**src/rtl/cpu_control_fsm.sv**
```systemverilog
// Multi-cycle RV32I control FSM: FETCH/DECODE/EXECUTE/MEM/WRITEBACK sequencing,
// memory handshake with optional timeout. Optional counters under CPU_CTRL_PERF_EN.
module cpu_control_fsm #(
  parameter int unsigned MEM_TIMEOUT = 0,
  parameter int unsigned TIMEOUT_W   = 8
) (
  input  logic        clk,
  input  logic        rst,
  input  logic [31:0] i_instr,
  input  logic        i_branch_taken,
  input  logic        i_mem_ready,
  output logic        o_mem_req,
  output logic        o_mem_we,
  output logic        o_mem_addr_sel,
  output logic        o_ir_load,
  output logic        o_alu_src_a,
  output logic        o_alu_src_b,
  output logic [1:0]  o_alu_op,
  output logic        o_alu_out_we,
  output logic        o_reg_we,
  output logic [1:0]  o_wb_sel,
  output logic        o_pc_load,
  output logic        o_pc_src,
  output logic        o_halted,
  output logic        o_trap,
  output logic [1:0]  o_trap_cause
`ifdef CPU_CTRL_PERF_EN
  ,
  output logic [31:0] o_instret,
  output logic [31:0] o_wait_cycles
`endif
);

  localparam logic [6:0] OPC_LOAD     = 7'h03;
  localparam logic [6:0] OPC_MISC_MEM = 7'h0F;
  localparam logic [6:0] OPC_OP_IMM   = 7'h13;
  localparam logic [6:0] OPC_AUIPC    = 7'h17;
  localparam logic [6:0] OPC_STORE    = 7'h23;
  localparam logic [6:0] OPC_OP       = 7'h33;
  localparam logic [6:0] OPC_LUI      = 7'h37;
  localparam logic [6:0] OPC_BRANCH   = 7'h63;
  localparam logic [6:0] OPC_JALR     = 7'h67;
  localparam logic [6:0] OPC_JAL      = 7'h6F;
  localparam logic [6:0] OPC_SYSTEM   = 7'h73;
  localparam logic [2:0] F3_WORD      = 3'b010;

  localparam logic [1:0] ALU_ADD    = 2'd0;
  localparam logic [1:0] ALU_FUNCT  = 2'd1;
  localparam logic [1:0] ALU_PASS_B = 2'd2;

  localparam logic [1:0] CAUSE_OPC  = 2'd1;
  localparam logic [1:0] CAUSE_F3   = 2'd2;
  localparam logic [1:0] CAUSE_TMO  = 2'd3;

  localparam logic [TIMEOUT_W-1:0] LP_LIMIT = TIMEOUT_W'(MEM_TIMEOUT);

  typedef enum logic [2:0] {
    S_IDLE      = 3'd0,
    S_FETCH     = 3'd1,
    S_DECODE    = 3'd2,
    S_EXECUTE   = 3'd3,
    S_MEM       = 3'd4,
    S_WRITEBACK = 3'd5,
    S_HALT      = 3'd6,
    S_TRAP      = 3'd7
  } state_t;

  state_t               r_state;
  state_t               w_state_next;
  logic [1:0]           r_trap_cause;
  logic [1:0]           w_cause_next;
  logic [TIMEOUT_W-1:0] r_wait_cnt;

  logic [6:0] w_opcode;
  logic [2:0] w_funct3;
  logic       w_is_load;
  logic       w_is_store;
  logic       w_is_jump;
  logic       w_legal_opc;
  logic       w_timeout;
  logic       w_unused;

  assign w_opcode   = i_instr[6:0];
  assign w_funct3   = i_instr[14:12];
  assign w_is_load  = (w_opcode == OPC_LOAD);
  assign w_is_store = (w_opcode == OPC_STORE);
  assign w_is_jump  = (w_opcode == OPC_JAL) || (w_opcode == OPC_JALR);
  assign w_unused   = ^{i_instr[31:15], i_instr[11:7]};

  // Only reached-limit-without-ready traps; a ready on the limit cycle completes the access.
  assign w_timeout = (MEM_TIMEOUT != 32'd0) && (r_wait_cnt == LP_LIMIT) && !i_mem_ready;

  // Supported opcode set
  always_comb begin
    case (w_opcode)
      OPC_LOAD, OPC_MISC_MEM, OPC_OP_IMM, OPC_AUIPC, OPC_STORE, OPC_OP,
      OPC_LUI, OPC_BRANCH, OPC_JALR, OPC_JAL, OPC_SYSTEM: w_legal_opc = 1'b1;
      default:                                             w_legal_opc = 1'b0;
    endcase
  end

  // State, trap cause and wait counter registers
  always_ff @(posedge clk or posedge rst) begin
    if (rst) begin
      r_state      <= S_IDLE;
      r_trap_cause <= 2'd0;
      r_wait_cnt   <= '0;
    end else begin
      r_state      <= w_state_next;
      r_trap_cause <= w_cause_next;
      if (w_state_next != r_state) begin
        r_wait_cnt <= '0;
      end else if (o_mem_req && !i_mem_ready) begin
        r_wait_cnt <= r_wait_cnt + TIMEOUT_W'(1);
      end else begin
        r_wait_cnt <= r_wait_cnt;
      end
    end
  end

  // Next-state and output decode
  always_comb begin
    w_state_next   = r_state;
    w_cause_next   = r_trap_cause;
    o_mem_req      = 1'b0;
    o_mem_we       = 1'b0;
    o_mem_addr_sel = 1'b0;
    o_ir_load      = 1'b0;
    o_alu_src_a    = 1'b0;
    o_alu_src_b    = 1'b0;
    o_alu_op       = ALU_ADD;
    o_alu_out_we   = 1'b0;
    o_reg_we       = 1'b0;
    o_wb_sel       = 2'd0;
    o_pc_load      = 1'b0;
    o_pc_src       = 1'b0;
    o_halted       = 1'b0;
    o_trap         = 1'b0;
    case (r_state)
      S_IDLE: w_state_next = S_FETCH;
      S_FETCH: begin
        o_mem_req = 1'b1;
        if (i_mem_ready) begin
          o_ir_load    = 1'b1;
          w_state_next = S_DECODE;
        end else if (w_timeout) begin
          w_state_next = S_TRAP;
          w_cause_next = CAUSE_TMO;
        end else begin
          w_state_next = S_FETCH;
        end
      end
      S_DECODE: begin
        if (!w_legal_opc) begin
          w_state_next = S_TRAP;
          w_cause_next = CAUSE_OPC;
        end else if ((w_is_load || w_is_store) && (w_funct3 != F3_WORD)) begin
          w_state_next = S_TRAP;
          w_cause_next = CAUSE_F3;
        end else if (w_opcode == OPC_SYSTEM) begin
          w_state_next = S_HALT;
        end else if (w_opcode == OPC_MISC_MEM) begin
          o_pc_load    = 1'b1;
          w_state_next = S_FETCH;
        end else begin
          w_state_next = S_EXECUTE;
        end
      end
      S_EXECUTE: begin
        o_alu_out_we = 1'b1;
        w_state_next = S_WRITEBACK;
        case (w_opcode)
          OPC_LOAD, OPC_STORE: begin
            o_alu_src_b  = 1'b1;
            w_state_next = S_MEM;
          end
          OPC_OP:     o_alu_op = ALU_FUNCT;
          OPC_OP_IMM: begin
            o_alu_src_b = 1'b1;
            o_alu_op    = ALU_FUNCT;
          end
          OPC_LUI: begin
            o_alu_src_b = 1'b1;
            o_alu_op    = ALU_PASS_B;
          end
          OPC_AUIPC, OPC_JAL: begin
            o_alu_src_a = 1'b1;
            o_alu_src_b = 1'b1;
          end
          OPC_JALR: o_alu_src_b = 1'b1;
          OPC_BRANCH: begin
            // Target is forwarded from the ALU in this same cycle when taken.
            o_alu_src_a  = 1'b1;
            o_alu_src_b  = 1'b1;
            o_pc_load    = 1'b1;
            o_pc_src     = i_branch_taken;
            w_state_next = S_FETCH;
          end
          default: begin
            w_state_next = S_TRAP;
            w_cause_next = CAUSE_OPC;
          end
        endcase
      end
      S_MEM: begin
        o_mem_req      = 1'b1;
        o_mem_addr_sel = 1'b1;
        o_mem_we       = w_is_store;
        if (i_mem_ready) begin
          o_pc_load    = w_is_store;
          w_state_next = w_is_store ? S_FETCH : S_WRITEBACK;
        end else if (w_timeout) begin
          w_state_next = S_TRAP;
          w_cause_next = CAUSE_TMO;
        end else begin
          w_state_next = S_MEM;
        end
      end
      S_WRITEBACK: begin
        o_reg_we     = 1'b1;
        o_pc_load    = 1'b1;
        o_pc_src     = w_is_jump;
        w_state_next = S_FETCH;
        if (w_is_load) begin
          o_wb_sel = 2'd1;
        end else if (w_is_jump) begin
          o_wb_sel = 2'd2;
        end else begin
          o_wb_sel = 2'd0;
        end
      end
      S_HALT: o_halted = 1'b1;
      S_TRAP: o_trap   = 1'b1;
      default: begin
        w_state_next = S_TRAP;
        w_cause_next = CAUSE_OPC;
      end
    endcase
  end

  assign o_trap_cause = r_trap_cause;

`ifdef CPU_CTRL_PERF_EN
  logic [31:0] r_instret;
  logic [31:0] r_wait_cycles;

  // Retired-instruction and memory-stall counters, both free-running with wrap
  always_ff @(posedge clk or posedge rst) begin
    if (rst) begin
      r_instret     <= 32'd0;
      r_wait_cycles <= 32'd0;
    end else begin
      if (o_pc_load) begin
        r_instret <= r_instret + 32'd1;
      end else begin
        r_instret <= r_instret;
      end
      if (o_mem_req && !i_mem_ready) begin
        r_wait_cycles <= r_wait_cycles + 32'd1;
      end else begin
        r_wait_cycles <= r_wait_cycles;
      end
    end
  end

  assign o_instret     = r_instret;
  assign o_wait_cycles = r_wait_cycles;
`endif

endmodule

```
**config.mk**
```make
export PLATFORM = ihp-sg13g2
export DESIGN_NAME = cpu_control_fsm
export DESIGN_NICKNAME = d
export VERILOG_FILES = /design/src/rtl/cpu_control_fsm.sv
export SDC_FILE = /design/constraint.sdc
export NUM_CORES = 1
export LEC_CHECK = 0
export BUFFER_PORTS_ARGS = -buffer_cell sg13g2_buf_1
export CAP_MARGIN = 20
export CORE_AREA = 18 18 81 84
export CTS_BUF_LIST = sg13g2_buf_4
export CTS_CLUSTER_DIAMETER = 200
export DETAILED_ROUTE_END_ITERATION = 12
export DIE_AREA = 0 0 99 102
export PLACE_DENSITY = 0.68
export SLEW_MARGIN = 20
export SYNTH_ARGS = -nofsm -noshare
export SYNTH_HDL_FRONTEND = slang
export SYNTH_SLANG_ARGS = --single-unit
export TNS_END_PERCENT = 30
```
**constraint.sdc**
```tcl
create_clock -name clk -period 1.05 [get_ports clk]
set_input_delay 0.21 -clock clk [delete_from_list [all_inputs] [get_ports clk]]
set_output_delay 0.21 -clock clk [all_outputs]
set_load 0.005 [all_outputs]
```
Word level (Yosys, flattened, before mapping)
Index checks and enable logic that the tools add are counted.

operators by class
  mux-type cells = 41
  eq/ne operators = 21
  reduce and logical (&&, ||, !) cells = 16

operators by type and width
  cell                                                                      count
  7-bit equality test (second input constant)                               4
  7-bit by 6-bit equality test with 1-bit output (second input constant)    3
  1-bit two-way mux                                                         21
  2-bit two-way mux                                                         9
  3-bit two-way mux                                                         5
  3-bit case mux with 5 select lines                                        1
  7-bit by 5-bit equality test with 1-bit output (second input constant)    2
  3-bit equality test (second input constant)                               4
  11-bit OR reduction                                                       1
  3-bit case mux with 3 select lines                                        1
  9-bit OR reduction                                                        1
  2-bit case mux with 2 select lines                                        2
  2-bit OR reduction                                                        4
  8-bit OR reduction                                                        1
  7-bit by 2-bit equality test with 1-bit output (second input constant)    1
  7-bit by 4-bit equality test with 1-bit output (second input constant)    1
  3-bit by 2-bit equality test with 1-bit output (second input constant)    2
  6-bit OR reduction                                                        1
  5-bit nonzero test                                                        1
  1-bit case mux with 4 select lines                                        1
  3-bit by 1-bit equality test with 1-bit output (second input constant)    1
  3-bit logical NOT                                                         1
  3-bit by 2-bit inequality test with 1-bit output (second input constant)  1
  3-bit inequality test (second input constant)                             1
  7 further kinds                                                           8

word-level totals
  output and inout port bits = 18
  register bits = 5
  logic and storage cells = 80

Depth between registers and ports, before layout
Gate-level depths: netlist of the first run.

  depth after elaboration = 6
  mapped depth = 6
  mapped depth without buffers = 5

Least setup slack after synthesis of the first run
No wires, ideal clock.

  path kind = input port to output port
  start point = input port i_instr[5]
  end point = output port o_pc_load
  slack = 29 ps
  path buffers = 1
  stages = 6
  data arrival time = 811 ps
  required time = 840 ps
  cell sequence = buf_2 -> and2_1 -> and2_1 -> and3_1 -> a21oi_1 -> o21ai_1

on the way
  longest elaborated chain between the ends = 6
  elaborated cells between the ends (all ways) = 22

RTL lines
  element                                                                 RTL line  text
  start: declaration                                                      9         input logic [31:0] i_instr,
  7-bit by 4-bit equality test with 1-bit output (tied with other cells)  95, 162
  1-bit two-way mux / 1-bit logical OR (equally long branches)            162, 157
  1-bit two-way mux / 1-bit logical AND (equally long branches)           160, 157
  1-bit two-way mux                                                       157       end else if ((w_is_load || w_is_store) && (w_funct3 != F3_WORD)) begin
  1-bit two-way mux                                                       154       if (!w_legal_opc) begin
  1-bit case mux with 4 select lines *                                    139       case (r_state)
  end: declaration                                                        22        output logic o_pc_load,

Every way passes the cells marked *; elsewhere a longest branch is shown, timed or not.

Final worst setup path of the first run
  start point = register r_state[1]
  end point = output port o_alu_src_b

on the way
  longest elaborated chain between the ends = 2

RTL lines
  element                                         RTL line  text
  start: declaration                              68        state_t r_state;
  start signal: assignment                        109       r_state <= w_state_next;
  3-bit by 2-bit equality test with 1-bit output  139
  1-bit two-way mux                               139
  end: declaration                                17        output logic o_alu_src_b,

Every way passes these cells.

==> metrics.txt, run 1 <==
# TYPE chip_impl_metric gauge
chip_impl_metric{name="routedLengthmetal2",unit="um"} 2190
chip_impl_metric{name="floorplan.tapcells",unit=""} 0
chip_impl_metric{name="postPlaceCellArea",unit="um^2"} 1590
chip_impl_metric{name="dr_wl_metal3",unit="um"} 1300
chip_impl_metric{name="setup.reg_to_reg.worst_slack",unit="ns"} 0.10
chip_impl_metric{name="setup_total_negative_slack",unit="ns"} -0.191
chip_impl_metric{name="design_power_total",unit="uW"} 611
chip_impl_metric{name="critical_path.max_fanout",unit=""} 3
chip_impl_metric{name="avgViaCountPerCell",unit=""} 5.51
chip_impl_metric{name="detail-route-antenna-nets",unit=""} 0
chip_impl_metric{name="grt_usage",unit=""} 0.0537
chip_impl_info{name="cp_top_family",value="simple AND/OR/NAND/NOR gates"} 1
chip_impl_metric{name="crit_cells",unit=""} 6
chip_impl_metric{name="synth_cell_types",unit=""} 27
chip_impl_metric{name="global_route_total_overflow",unit=""} 0
chip_impl_metric{name="timing.final.ws_setup",unit="ns"} -0.0460
chip_impl_info{name="r2r_end",value="o_trap_cause[0]"} 1
chip_impl_metric{name="detailroute.wirelength.metal4",unit="um"} 213
chip_impl_metric{name="stdcell_area",unit="um^2"} 1870
chip_impl_metric{name="max_freq",unit="GHz"} 0.912
chip_impl_metric{name="dpl.cell_count",unit=""} 163
chip_impl_info{name="critPathSlowestCell",value="dfrbpq_2"} 1
chip_impl_info{name="synthTopCellsByArea",value="dfrbpq_1 (20%), o21ai_1 (7.4%), nor2_1 (7.1%)"} 1
chip_impl_metric{name="start_util",unit=""} 0.306
chip_impl_info{name="timing.rr.start",value="r_state[0]"} 1
chip_impl_info{name="startpoint",value="r_state[1]"} 1
chip_impl_metric{name="cells_on_worst_hold_path",unit=""} 2
chip_impl_metric{name="design.core.area",unit="um^2"} 4010
chip_impl_metric{name="synth_area",unit="um^2"} 1230
chip_impl_metric{name="cts.sink_count",unit=""} 5
chip_impl_metric{name="tritoncts.num_buffers",unit=""} 3
chip_impl_metric{name="average_wire_length_per_cell_after_detail_routing",unit="um"} 21.3
chip_impl_metric{name="post_layout_min_period",unit="ns"} 1.10
chip_impl_metric{name="drv_fanout",unit=""} 0
chip_impl_metric{name="synth_nets",unit=""} 142
chip_impl_metric{name="fill_cells",unit=""} 286
chip_impl_metric{name="worstPathArrival",unit="ns"} 0.89
chip_impl_metric{name="maxCapViolations",unit=""} 0
chip_impl_info{name="hold_path_class",value="reg2reg"} 1
chip_impl_metric{name="dpl.hpwl",unit="um"} 2890
chip_impl_info{name="critPathLaunchType",value="flop"} 1
chip_impl_metric{name="ys_warn_count",unit=""} 1
chip_impl_metric{name="clock_latency",unit="ns"} 0.16
chip_impl_info{name="crit_path_cell_trace",value="nor2b_2 -> and2_2 -> nand2_2 -> buf_2 -> nor2_2 -> buf_2"} 1
chip_impl_metric{name="htreeDepth",unit=""} 1
chip_impl_metric{name="die_w",unit="um"} 99
chip_impl_metric{name="vias_in_the_first_global_route",unit=""} 982
chip_impl_info{name="cts_root_buffer",value="buf_4"} 1
chip_impl_metric{name="finalMaxSlewViolations",unit=""} 0
chip_impl_info{name="failed_checks",value="negative setup slack"} 1
chip_impl_metric{name="overall_via_count_from_detail_route",unit=""} 959
chip_impl_metric{name="total_power_per_unit_cell_area",unit="nW/um^2"} 326
chip_impl_metric{name="cellLeakagePower",unit="nW"} 138
chip_impl_metric{name="post-route-period-util",unit=""} 1.04
chip_impl_metric{name="ys_seq_area_frac",unit=""} 0.199
chip_impl_info{name="status",value="finished, violations left"} 1
chip_impl_info{name="synth_top_cells_by_count",value="nor2_1 (12), o21ai_1 (10), a21oi_1 (9), inv_1 (8), nor3_1 (8)"} 1
chip_impl_metric{name="floorplan.io_pins",unit=""} 54
chip_impl_metric{name="total_wire_length",unit="um"} 3700
chip_impl_metric{name="clk_transition_reported_paths",unit="ns"} 0.03
chip_impl_metric{name="design.die.area",unit="um^2"} 10100
chip_impl_metric{name="slew_hr",unit=""} 0.930
chip_impl_metric{name="floorplan.die.height",unit="um"} 102
chip_impl_metric{name="final-setup-viol-count",unit=""} 8
chip_impl_metric{name="cp.required",unit="ns"} 0.84
chip_impl_metric{name="grt_pass1_wl",unit="um"} 5980
chip_impl_metric{name="design.final.nets",unit=""} 211
chip_impl_metric{name="peakVddDrop",unit="V"} 0.00141
chip_impl_metric{name="r2r_cells",unit=""} 6
chip_impl_metric{name="antennaDiodeCount",unit=""} 0
chip_impl_info{name="cts_tree",value="built"} 1
chip_impl_metric{name="area.growth.synth_to_final",unit="%"} 52.6
chip_impl_metric{name="fin_worst_skew",unit="ns"} 0.00266
chip_impl_metric{name="area_share_of_the_leading_cell_type_in_the_synthesized_netlist",unit=""} 0.199
chip_impl_metric{name="stdcell_count",unit=""} 174
chip_impl_metric{name="avgSynthCellArea",unit="um^2"} 11.6
chip_impl_metric{name="crit_path_max_cell_delay",unit="ns"} 0.19
chip_impl_metric{name="grt_start_max_net_pins",unit=""} 9
chip_impl_metric{name="placement.io_buffers",unit=""} 31
chip_impl_info{name="setup.worst_path.end_class",value="output port"} 1
chip_impl_info{name="kind_of_critical_path",value="reg2out"} 1
chip_impl_metric{name="first_iter_violations",unit=""} 69
chip_impl_metric{name="drt_pass1_iterations",unit=""} 4
chip_impl_metric{name="timing.critical_path.buf_inv",unit=""} 2
chip_impl_info{name="grt_setup_unrepaired",value="true"} 1
chip_impl_metric{name="tightest_slew",unit="ns"} 0.176
chip_impl_info{name="synth_largest_area_cell",value="dfrbpq_1"} 1
chip_impl_metric{name="layout-drive-gt1-share",unit=""} 0.287
chip_impl_metric{name="synth_cells",unit=""} 106
chip_impl_metric{name="number_of_antenna_violations_at_the_first_check_in_global_routing",unit=""} 0
chip_impl_info{name="post-synth-top-count-cell",value="nor2_1"} 1
chip_impl_info{name="path_common_cell",value="buf_2"} 1
chip_impl_info{name="timing.critical_path.to",value="o_alu_src_b"} 1
chip_impl_info{name="postSynth.topFlopCell",value="dfrbpq_1"} 1
chip_impl_metric{name="remaining_drc_errors",unit=""} 0
chip_impl_metric{name="std_cell_rows",unit=""} 17
chip_impl_metric{name="ys_ff_latch",unit=""} 5
chip_impl_metric{name="report.final.hold_viol_count",unit=""} 0
chip_impl_metric{name="cts-root-to-sink-buffers",unit=""} 2
chip_impl_metric{name="gp_congestion",unit=""} 0.531
chip_impl_metric{name="post-place-ws",unit="ns"} -0.141
[cell usage in the layout (no fill, tap or decap), types with 4 or more instances in the layout]
| cell | instances |
|---|---|
| a21oi_1 | 8 |
| nand2_1 | 4 |
| nor2_2 | 5 |
| o21ai_1 | 10 |
| and2_1 | 5 |
| buf_1 | 47 |
| buf_2 | 19 |
| nor3_1 | 7 |
| nand3_1 | 6 |
| nand2b_1 | 6 |
| nor2_1 | 8 |
| inv_1 | 8 |
| buf_4 | 4 |
[worst min path at each step]
stage	start	end	slack (ns)
global placement	o_trap_cause[0]	o_trap_cause[0]	0.28
detailed placement	o_trap_cause[1]	o_trap_cause[1]	0.29
finish	o_trap_cause[0]	o_trap_cause[0]	0.30
floorplan	o_trap_cause[0]	o_trap_cause[0]	0.28
global route	o_trap_cause[0]	o_trap_cause[0]	0.32
CTS	o_trap_cause[1]	o_trap_cause[1]	0.30
[worst register-to-register path, stage delays in order (launching register included)]
cell	delay [ns]
dfrbpq_2	0.21
buf_8	0.08
buf_1	0.12
a21oi_1	0.08
o21ai_1	0.09
and4_1	0.16
nand2b_2	0.09
[cells by family (layout without fill, tap and decap cells)]
family          count (synthesis)  in the layout  share of synthesized area
compound gates                 20             20                      0.149
flops                           5              5                      0.199
simple gates                   64             64                      0.490
mux                             2              2                     0.0325
buf+inv                        15             83                      0.129
[timing repair]
| item | in CTS | in global routing |
|---|---|---|
| endpoints found under the setup margin | 12 | 16 |
| resized for setup | 28 | 13 |
| hold buffers | 0 | 0 |
| setup buffers | 7 | 3 |
| pin swaps | 8 | 8 |
[per-layer routing]
layer | track usage | up-vias | part of all wire
Metal1 | - | 501 | -
Metal2 | 0.157 | 420 | 0.59
Metal3 | 0.0635 | 38 | 0.35
Metal4 | 0.00423 | 0 | 0.058
Metal5 | 0 | - | 0
[registers in the layout (all words and copies together) (netlist names)]
register and cells:
o_trap_cause 2, r_state 3
[area by class of cell]
class | instances | area (um^2) | area share
Inverter | 8 | 45.4 | 0.0242
Sequential cell | 5 | 250 | 0.134
Clock inverter | 1 | 5.44 | 0.00290
Clock buffer | 3 | 43.5 | 0.0232
Multi-Input combinational cell | 86 | 885 | 0.472
Timing Repair Buffer | 71 | 644 | 0.344
[through the flow]
stage | util | hold slack (ns)
final | 0.467 | 0.297
after global routing | 0.467 | 0.315
after CTS | 0.452 | 0.302
after detailed placement | 0.395 | 0.292
after global placement | 0.395 | 0.281
after floorplan | - | 0.281
[power by group]
part	internal, mW	total (mW)	switching, mW
clock	0.107	0.166	0.0588
sequential	0.265	0.273	0.00805
combinational	0.0883	0.172	0.0838
total	0.460	0.611	0.151
(Power assumes the default switching activity.)
==> run 2, diff against run 1 <==
--- a/config.mk
+++ b/config.mk
@@ -7,12 +7,15 @@
 export LEC_CHECK = 0
 export BUFFER_PORTS_ARGS = -buffer_cell sg13g2_buf_1
 export CAP_MARGIN = 20
-export CORE_AREA = 18 18 81 84
+export CELL_PAD_IN_SITES_DETAIL_PLACEMENT = 0
+export CELL_PAD_IN_SITES_GLOBAL_PLACEMENT = 2
+export CORE_ASPECT_RATIO = 1.1
+export CORE_UTILIZATION = 21
 export CTS_BUF_LIST = sg13g2_buf_4
 export CTS_CLUSTER_DIAMETER = 200
 export DETAILED_ROUTE_END_ITERATION = 12
-export DIE_AREA = 0 0 99 102
-export PLACE_DENSITY = 0.68
+export PLACE_DENSITY = 0.84
+export REMOVE_ABC_BUFFERS = 1
 export SLEW_MARGIN = 20
 export SYNTH_ARGS = -nofsm -noshare
 export SYNTH_HDL_FRONTEND = slang
==> run 2 against run 1 <==
- the flow still finishes with violations (negative setup slack)
- sequential share of layout area is 0.88 points lower
- global-route usage is 1.4 points lower
- routed wire length fell by 3.0%
- critical path depth is 1 higher
- largest power group unchanged
==> metrics.txt, run 2 (synthesized netlist as in run 1, its figures left out) <==
# TYPE chip_impl_metric gauge
chip_impl_info{name="status",value="finished, violations left"} 1
chip_impl_info{name="failed_checks",value="negative setup slack"} 1
chip_impl_metric{name="tritoncts.num_buffers",unit=""} 3
chip_impl_metric{name="max_freq",unit="GHz"} 0.921
chip_impl_metric{name="internal_power",unit="uW"} 459
chip_impl_metric{name="power.sequential.fraction",unit=""} 0.455
chip_impl_info{name="largest-register",value="r_state"} 1
chip_impl_metric{name="dpl.cell_count",unit=""} 167
chip_impl_metric{name="report.final.hold_viol_count",unit=""} 0
chip_impl_info{name="setup.worst_path.end_class",value="output port"} 1
chip_impl_metric{name="setup.reg_to_reg.worst_slack",unit="ns"} 0
chip_impl_metric{name="switch_share",unit=""} 0.233
chip_impl_metric{name="fin_worst_skew",unit="ns"} 0.00238
chip_impl_info{name="kind_of_critical_path",value="in2out"} 1
chip_impl_metric{name="slew_hr",unit=""} 0.930
chip_impl_metric{name="first_iter_violations",unit=""} 51
chip_impl_metric{name="avgViaCountPerCell",unit=""} 5.05
chip_impl_metric{name="cts-root-to-sink-buffers",unit=""} 2
chip_impl_metric{name="start_util",unit=""} 0.224
chip_impl_info{name="critPathSlowestCell",value="and3_1"} 1
chip_impl_metric{name="remaining_drc_errors",unit=""} 0
chip_impl_metric{name="grt_start_max_net_pins",unit=""} 9
chip_impl_metric{name="total_power_per_unit_cell_area",unit="nW/um^2"} 299
chip_impl_metric{name="timing.critical_path.buf_inv",unit=""} 2
chip_impl_metric{name="floorplan.io_pins",unit=""} 54
chip_impl_metric{name="worstPathArrival",unit="ns"} 0.88
chip_impl_info{name="cts_root_buffer",value="buf_4"} 1
chip_impl_info{name="path_common_cell",value="and2_1"} 1
chip_impl_metric{name="power.combinational.fraction",unit=""} 0.283
chip_impl_metric{name="total_wire_length",unit="um"} 3590
chip_impl_metric{name="fin_hold_ws",unit="ns"} 0.296
chip_impl_metric{name="largest_register_ffs",unit=""} 3
chip_impl_metric{name="grt_usage",unit=""} 0.0395
chip_impl_metric{name="post-place-ws",unit="ns"} -0.140
chip_impl_metric{name="dpl.hpwl",unit="um"} 2880
chip_impl_metric{name="number_of_antenna_violations_at_the_first_check_in_global_routing",unit=""} 0
chip_impl_metric{name="antennaDiodeCount",unit=""} 0
chip_impl_metric{name="power.share.clock",unit=""} 0.262
chip_impl_metric{name="timing.final.ws_setup",unit="ns"} -0.0361
chip_impl_metric{name="design.die.area",unit="um^2"} 12400
chip_impl_metric{name="gp_congestion",unit=""} 0.494
chip_impl_metric{name="setup_total_negative_slack",unit="ns"} -0.187
chip_impl_metric{name="detail-route-antenna-nets",unit=""} 0
chip_impl_metric{name="drt_pass1_iterations",unit=""} 3
chip_impl_metric{name="vias_in_the_first_global_route",unit=""} 993
chip_impl_metric{name="finalMaxSlewViolations",unit=""} 0
chip_impl_metric{name="design.core.area",unit="um^2"} 5480
chip_impl_info{name="cp_top_family",value="simple AND/OR/NAND/NOR gates"} 1
chip_impl_metric{name="area.growth.synth_to_final",unit="%"} 63.4
chip_impl_metric{name="fill_cells",unit=""} 388
chip_impl_metric{name="post-route-period-util",unit=""} 1.03
chip_impl_metric{name="peakVddDrop",unit="V"} 0.000947
chip_impl_info{name="cts_tree",value="built"} 1
chip_impl_metric{name="die_w",unit="um"} 108
chip_impl_metric{name="floorplan.tapcells",unit=""} 0
chip_impl_metric{name="clock_latency",unit="ns"} 0.16
chip_impl_info{name="critPathLaunchType",value="primary input"} 1
chip_impl_metric{name="layout-drive-gt1-share",unit=""} 0.270
chip_impl_metric{name="design.final.nets",unit=""} 222
chip_impl_metric{name="placement.io_buffers",unit=""} 31
chip_impl_info{name="layout.cells.most_common",value="buf_1"} 1
chip_impl_info{name="most-common-layout-cells",value="buf_1 (59), buf_2 (16), o21ai_1 (10)"} 1
chip_impl_metric{name="tightest_slew",unit="ns"} 0.176
chip_impl_info{name="crit_path_cell_trace",value="buf_16 -> and2_1 -> and2_1 -> and3_1 -> a21oi_2 -> o21ai_1 -> buf_2"} 1
chip_impl_metric{name="stdcell_area",unit="um^2"} 2010
chip_impl_metric{name="average_wire_length_per_cell_after_detail_routing",unit="um"} 19.4
chip_impl_metric{name="p_sw",unit="uW"} 140
chip_impl_metric{name="drv_fanout",unit=""} 0
chip_impl_metric{name="htreeDepth",unit=""} 1
chip_impl_metric{name="cp.required",unit="ns"} 0.84
chip_impl_metric{name="floorplan.die.height",unit="um"} 115
chip_impl_metric{name="stdcell_count",unit=""} 185
chip_impl_metric{name="global_route_total_overflow",unit=""} 0
chip_impl_metric{name="post_layout_min_period",unit="ns"} 1.09
chip_impl_metric{name="cts.sink_count",unit=""} 5
chip_impl_metric{name="final-setup-viol-count",unit=""} 8
chip_impl_info{name="hold_path_class",value="reg2reg"} 1
chip_impl_metric{name="critical_path.max_fanout",unit=""} 5
chip_impl_metric{name="postPlaceCellArea",unit="um^2"} 1620
chip_impl_metric{name="cts_stage_hold_buffer_count",unit=""} 0
chip_impl_metric{name="grt_pass1_wl",unit="um"} 5820
chip_impl_metric{name="cellLeakagePower",unit="nW"} 225
chip_impl_metric{name="overall_via_count_from_detail_route",unit=""} 935
chip_impl_info{name="grt_setup_unrepaired",value="true"} 1
chip_impl_metric{name="maxCapViolations",unit=""} 0
chip_impl_metric{name="std_cell_rows",unit=""} 20
chip_impl_metric{name="crit_path_max_cell_delay",unit="ns"} 0.15
chip_impl_metric{name="clk_transition_reported_paths",unit="ns"} 0.03
[run 2: cell type report]
type	instances	area, um^2	share of cell area
sequential	5	250	0.125
clock inverter	1	5.44	0.00271
inverter	8	45.4	0.0226
timing repair buffer	82	773	0.385
clock buffer	3	43.5	0.0217
multi-input combinational	86	889	0.443
[run 2: per-stage QoR]
| stage | total power, mW | utilization |
|---|---|---|
| final | 0.599 | 0.366 |
| after detailed placement | 0.409 | 0.296 |
| after CTS | 0.594 | 0.344 |
| after global routing | 0.634 | 0.366 |
| after floorplan | 0.335 | - |
| after global placement | 0.405 | 0.296 |
[run 2: path summary, 6_finish.rpt]
kind / from / end / cells past startpoint
setup / recovery: i_instr[5] / o_pc_load / 7
hold / removal: o_trap_cause[0] / o_trap_cause[0] / 2
setup reg to reg: r_state[0] / o_trap_cause[0] / 9
hold reg to reg: o_trap_cause[0] / o_trap_cause[0] / 2
max in group asynchronous: rst / o_trap_cause[0] / 2
min in group asynchronous: rst / r_state[0] / 2
[run 2: worst reg2reg max path: stages, from the launching register on]
cell	delay [ns]
dfrbpq_2	0.20
nor2b_1	0.06
nand4_1	0.13
buf_1	0.10
buf_1	0.07
buf_1	0.06
buf_1	0.06
buf_2	0.07
and4_1	0.08
nand2b_2	0.10
[run 2: layer usage]
| metal | routed length (um) | vias to the layer above | GRT usage |
|---|---|---|---|
| Metal1 | - | 527 | - |
| Metal2 | 1920 | 404 | 0.0956 |
| Metal3 | 1660 | 4 | 0.0646 |
| Metal4 | 10 | 0 | 0 |
| Metal5 | 0 | - | 0 |
[run 2: timing repair]
| action | 4_1_cts | 5_1_grt |
|---|---|---|
| resized for setup | 24 | 21 |
| setup buffers | 8 | 6 |
| pin swaps | 12 | 11 |
| endpoints found under the setup margin | 13 | 17 |
[run 2: power by group through the flow]
stage | Clock (mW) | Combinational [mW] | Sequential (mW)
CTS | 0.161 | 0.159 | 0.274
global route | 0.169 | 0.190 | 0.275
floorplan | 0 | 0.0579 | 0.277
finish | 0.157 | 0.170 | 0.273
detailed placement | 0 | 0.134 | 0.275
global placement | 0 | 0.131 | 0.274
==> run 3, diff against run 2 <==
--- a/config.mk
+++ b/config.mk
@@ -10,6 +10,7 @@
 export CELL_PAD_IN_SITES_DETAIL_PLACEMENT = 0
 export CELL_PAD_IN_SITES_GLOBAL_PLACEMENT = 2
 export CORE_ASPECT_RATIO = 1.1
+export CORE_MARGIN = 25
 export CORE_UTILIZATION = 21
 export CTS_BUF_LIST = sg13g2_buf_4
 export CTS_CLUSTER_DIAMETER = 200
==> run 3 against run 2 <==
- the flow still finishes with violations (negative setup slack)
- die area is 29% higher
- clock-buffer cell count is the same
- critical path type unchanged
- non-clock buffer count decreased by 1
- critical endpoint is now o_alu_src_a
- largest power group unchanged
==> metrics.txt, run 3 (synthesized netlist as in run 1, its figures left out) <==
# TYPE chip_impl_metric gauge
chip_impl_metric{name="fin_worst_skew",unit="ns"} 0.000850
chip_impl_metric{name="design_power_total",unit="uW"} 618
chip_impl_metric{name="overall_via_count_from_detail_route",unit=""} 954
chip_impl_info{name="failed_checks",value="negative setup slack"} 1
chip_impl_metric{name="dpl.cell_count",unit=""} 168
chip_impl_info{name="hold_path_class",value="reg2reg"} 1
chip_impl_metric{name="clk_transition_reported_paths",unit="ns"} 0.03
chip_impl_metric{name="detail-route-antenna-nets",unit=""} 0
chip_impl_metric{name="timing.final.ws_setup",unit="ns"} -0.0440
chip_impl_metric{name="slew_hr",unit=""} 0.931
chip_impl_metric{name="post_layout_min_period",unit="ns"} 1.09
chip_impl_info{name="grt_setup_unrepaired",value="true"} 1
chip_impl_info{name="globalRoute.busiestLayer",value="Metal2"} 1
chip_impl_metric{name="placement.io_buffers",unit=""} 31
chip_impl_metric{name="grt_pass1_wl",unit="um"} 6240
chip_impl_metric{name="maxCapViolations",unit=""} 0
chip_impl_metric{name="cellLeakagePower",unit="nW"} 222
chip_impl_metric{name="htreeDepth",unit=""} 1
chip_impl_metric{name="report.final.hold_viol_count",unit=""} 0
chip_impl_metric{name="setup_total_negative_slack",unit="ns"} -0.153
chip_impl_info{name="critPathLaunchType",value="primary input"} 1
chip_impl_metric{name="largest_register_ffs",unit=""} 3
chip_impl_metric{name="std_cell_rows",unit=""} 20
chip_impl_info{name="kind_of_critical_path",value="in2out"} 1
chip_impl_metric{name="drt_pass1_iterations",unit=""} 4
chip_impl_metric{name="antennaDiodeCount",unit=""} 0
chip_impl_metric{name="global_route.usage.metal4",unit=""} 0
chip_impl_metric{name="cp.required",unit="ns"} 0.84
chip_impl_info{name="setup.worst_path.end_class",value="output port"} 1
chip_impl_metric{name="total_wire_length",unit="um"} 3930
chip_impl_metric{name="critical_path.max_fanout",unit=""} 5
chip_impl_metric{name="post-route-period-util",unit=""} 1.04
chip_impl_info{name="most-common-layout-cells",value="buf_1 (54), buf_2 (19), o21ai_1 (10)"} 1
chip_impl_info{name="cts_root_buffer",value="buf_4"} 1
chip_impl_metric{name="tightest_slew",unit="ns"} 0.173
chip_impl_metric{name="floorplan.io_pins",unit=""} 54
chip_impl_metric{name="global_route_total_overflow",unit=""} 0
chip_impl_metric{name="number_of_antenna_violations_at_the_first_check_in_global_routing",unit=""} 0
chip_impl_metric{name="groute.layer.metal3.usage",unit=""} 0.0583
chip_impl_metric{name="multi_input_area",unit="um^2"} 900
chip_impl_metric{name="drv_fanout",unit=""} 0
chip_impl_info{name="layout.cells.most_common",value="buf_1"} 1
chip_impl_metric{name="area.growth.synth_to_final",unit="%"} 64.5
chip_impl_metric{name="final-setup-viol-count",unit=""} 6
chip_impl_metric{name="start_util",unit=""} 0.224
chip_impl_metric{name="die_w",unit="um"} 123
chip_impl_info{name="largest-register",value="r_state"} 1
chip_impl_info{name="status",value="finished, violations left"} 1
chip_impl_metric{name="fin_hold_ws",unit="ns"} 0.295
chip_impl_metric{name="grt_start_max_net_pins",unit=""} 9
chip_impl_metric{name="stdcell_count",unit=""} 184
chip_impl_metric{name="clock_latency",unit="ns"} 0.16
chip_impl_metric{name="design.die.area",unit="um^2"} 16000
chip_impl_metric{name="design.final.nets",unit=""} 221
chip_impl_metric{name="vias_in_the_first_global_route",unit=""} 1008
chip_impl_metric{name="max_freq",unit="GHz"} 0.914
chip_impl_metric{name="cts-root-to-sink-buffers",unit=""} 2
chip_impl_metric{name="worstPathArrival",unit="ns"} 0.88
chip_impl_metric{name="metal2_track_demand_over_resource",unit=""} 0.0751
chip_impl_metric{name="peakVddDrop",unit="V"} 0.000739
chip_impl_metric{name="first_iter_violations",unit=""} 57
chip_impl_metric{name="total_power_per_unit_cell_area",unit="nW/um^2"} 306
chip_impl_metric{name="tritoncts.num_buffers",unit=""} 3
chip_impl_metric{name="fill_cells",unit=""} 395
chip_impl_metric{name="floorplan.tapcells",unit=""} 0
chip_impl_metric{name="average_wire_length_per_cell_after_detail_routing",unit="um"} 21.3
chip_impl_metric{name="layout-drive-gt1-share",unit=""} 0.310
chip_impl_metric{name="cts.sink_count",unit=""} 5
chip_impl_metric{name="finalMaxSlewViolations",unit=""} 0
chip_impl_metric{name="gp_congestion",unit=""} 0.527
chip_impl_metric{name="avgViaCountPerCell",unit=""} 5.18
chip_impl_metric{name="dpl.hpwl",unit="um"} 3150
chip_impl_info{name="cts_tree",value="built"} 1
chip_impl_metric{name="design.core.area",unit="um^2"} 5480
chip_impl_metric{name="grt_usage",unit=""} 0.0330
chip_impl_metric{name="floorplan.die.height",unit="um"} 130
chip_impl_metric{name="remaining_drc_errors",unit=""} 0
chip_impl_metric{name="seq_area",unit="um^2"} 249
run 3: routing by layer:
layer	wire [um]	vias up
Metal1	-	519
Metal2	1960	424
Metal3	1930	11
Metal4	35	0
Metal5	0	-
run 3: per-stage QoR:
stage                     instance area (um^2)   util  setup WS, ns
after global placement                    1630  0.298        -0.130
final                                     2020  0.369       -0.0440
after detailed placement                  1630  0.298        -0.123
after global routing                      2020  0.369        -0.120
after CTS                                 1940  0.355       -0.0454
after floorplan                           1110      -        0.0353
run 3: worst paths after layout:
check,startpoint,end,depth (start not counted),slack (ns)
max in group asynchronous,rst,r_state[1],2,0.68
setup reg to reg,r_state[0],o_trap_cause[0],6,0.09
setup / recovery,i_instr[6],o_alu_src_a,9,-0.04
min in group asynchronous,rst,r_state[0],2,0.34
hold reg to reg,o_trap_cause[0],o_trap_cause[0],2,0.30
hold / removal,o_trap_cause[0],o_trap_cause[0],2,0.30
run 3: timing repair:
item / 4_1_cts / 5_1_grt
pin swaps: 13 / 7
setup buffers: 9 / 6
hold endpoints to repair: 0 / 0
hold buffers: 0 / 0
gates resized for setup: 34 / 16
endpoints found under the setup margin: 13 / 16
run 3: where the power goes:
group | switching [mW] | internal (mW) | total [mW]
sequential | 0.00761 | 0.265 | 0.272
clock | 0.0497 | 0.107 | 0.157
combinational | 0.0866 | 0.103 | 0.189
run 3: cell type report:
cell class	instances	share of cell area
clock buffers	3	0.0215
clock inverters	1	0.00269
inverters	8	0.0224
multi-input cells	86	0.445
flip-flops and latches	5	0.123
repair buffers	81	0.385
run 3: critical path: stages:
cell and delay (ns):
buf_16 0.05, and2_1 0.09, and2_1 0.10, buf_1 0.07, buf_1 0.07, buf_1 0.07
a22oi_1 0.08, nor2_2 0.07, buf_2 0.08
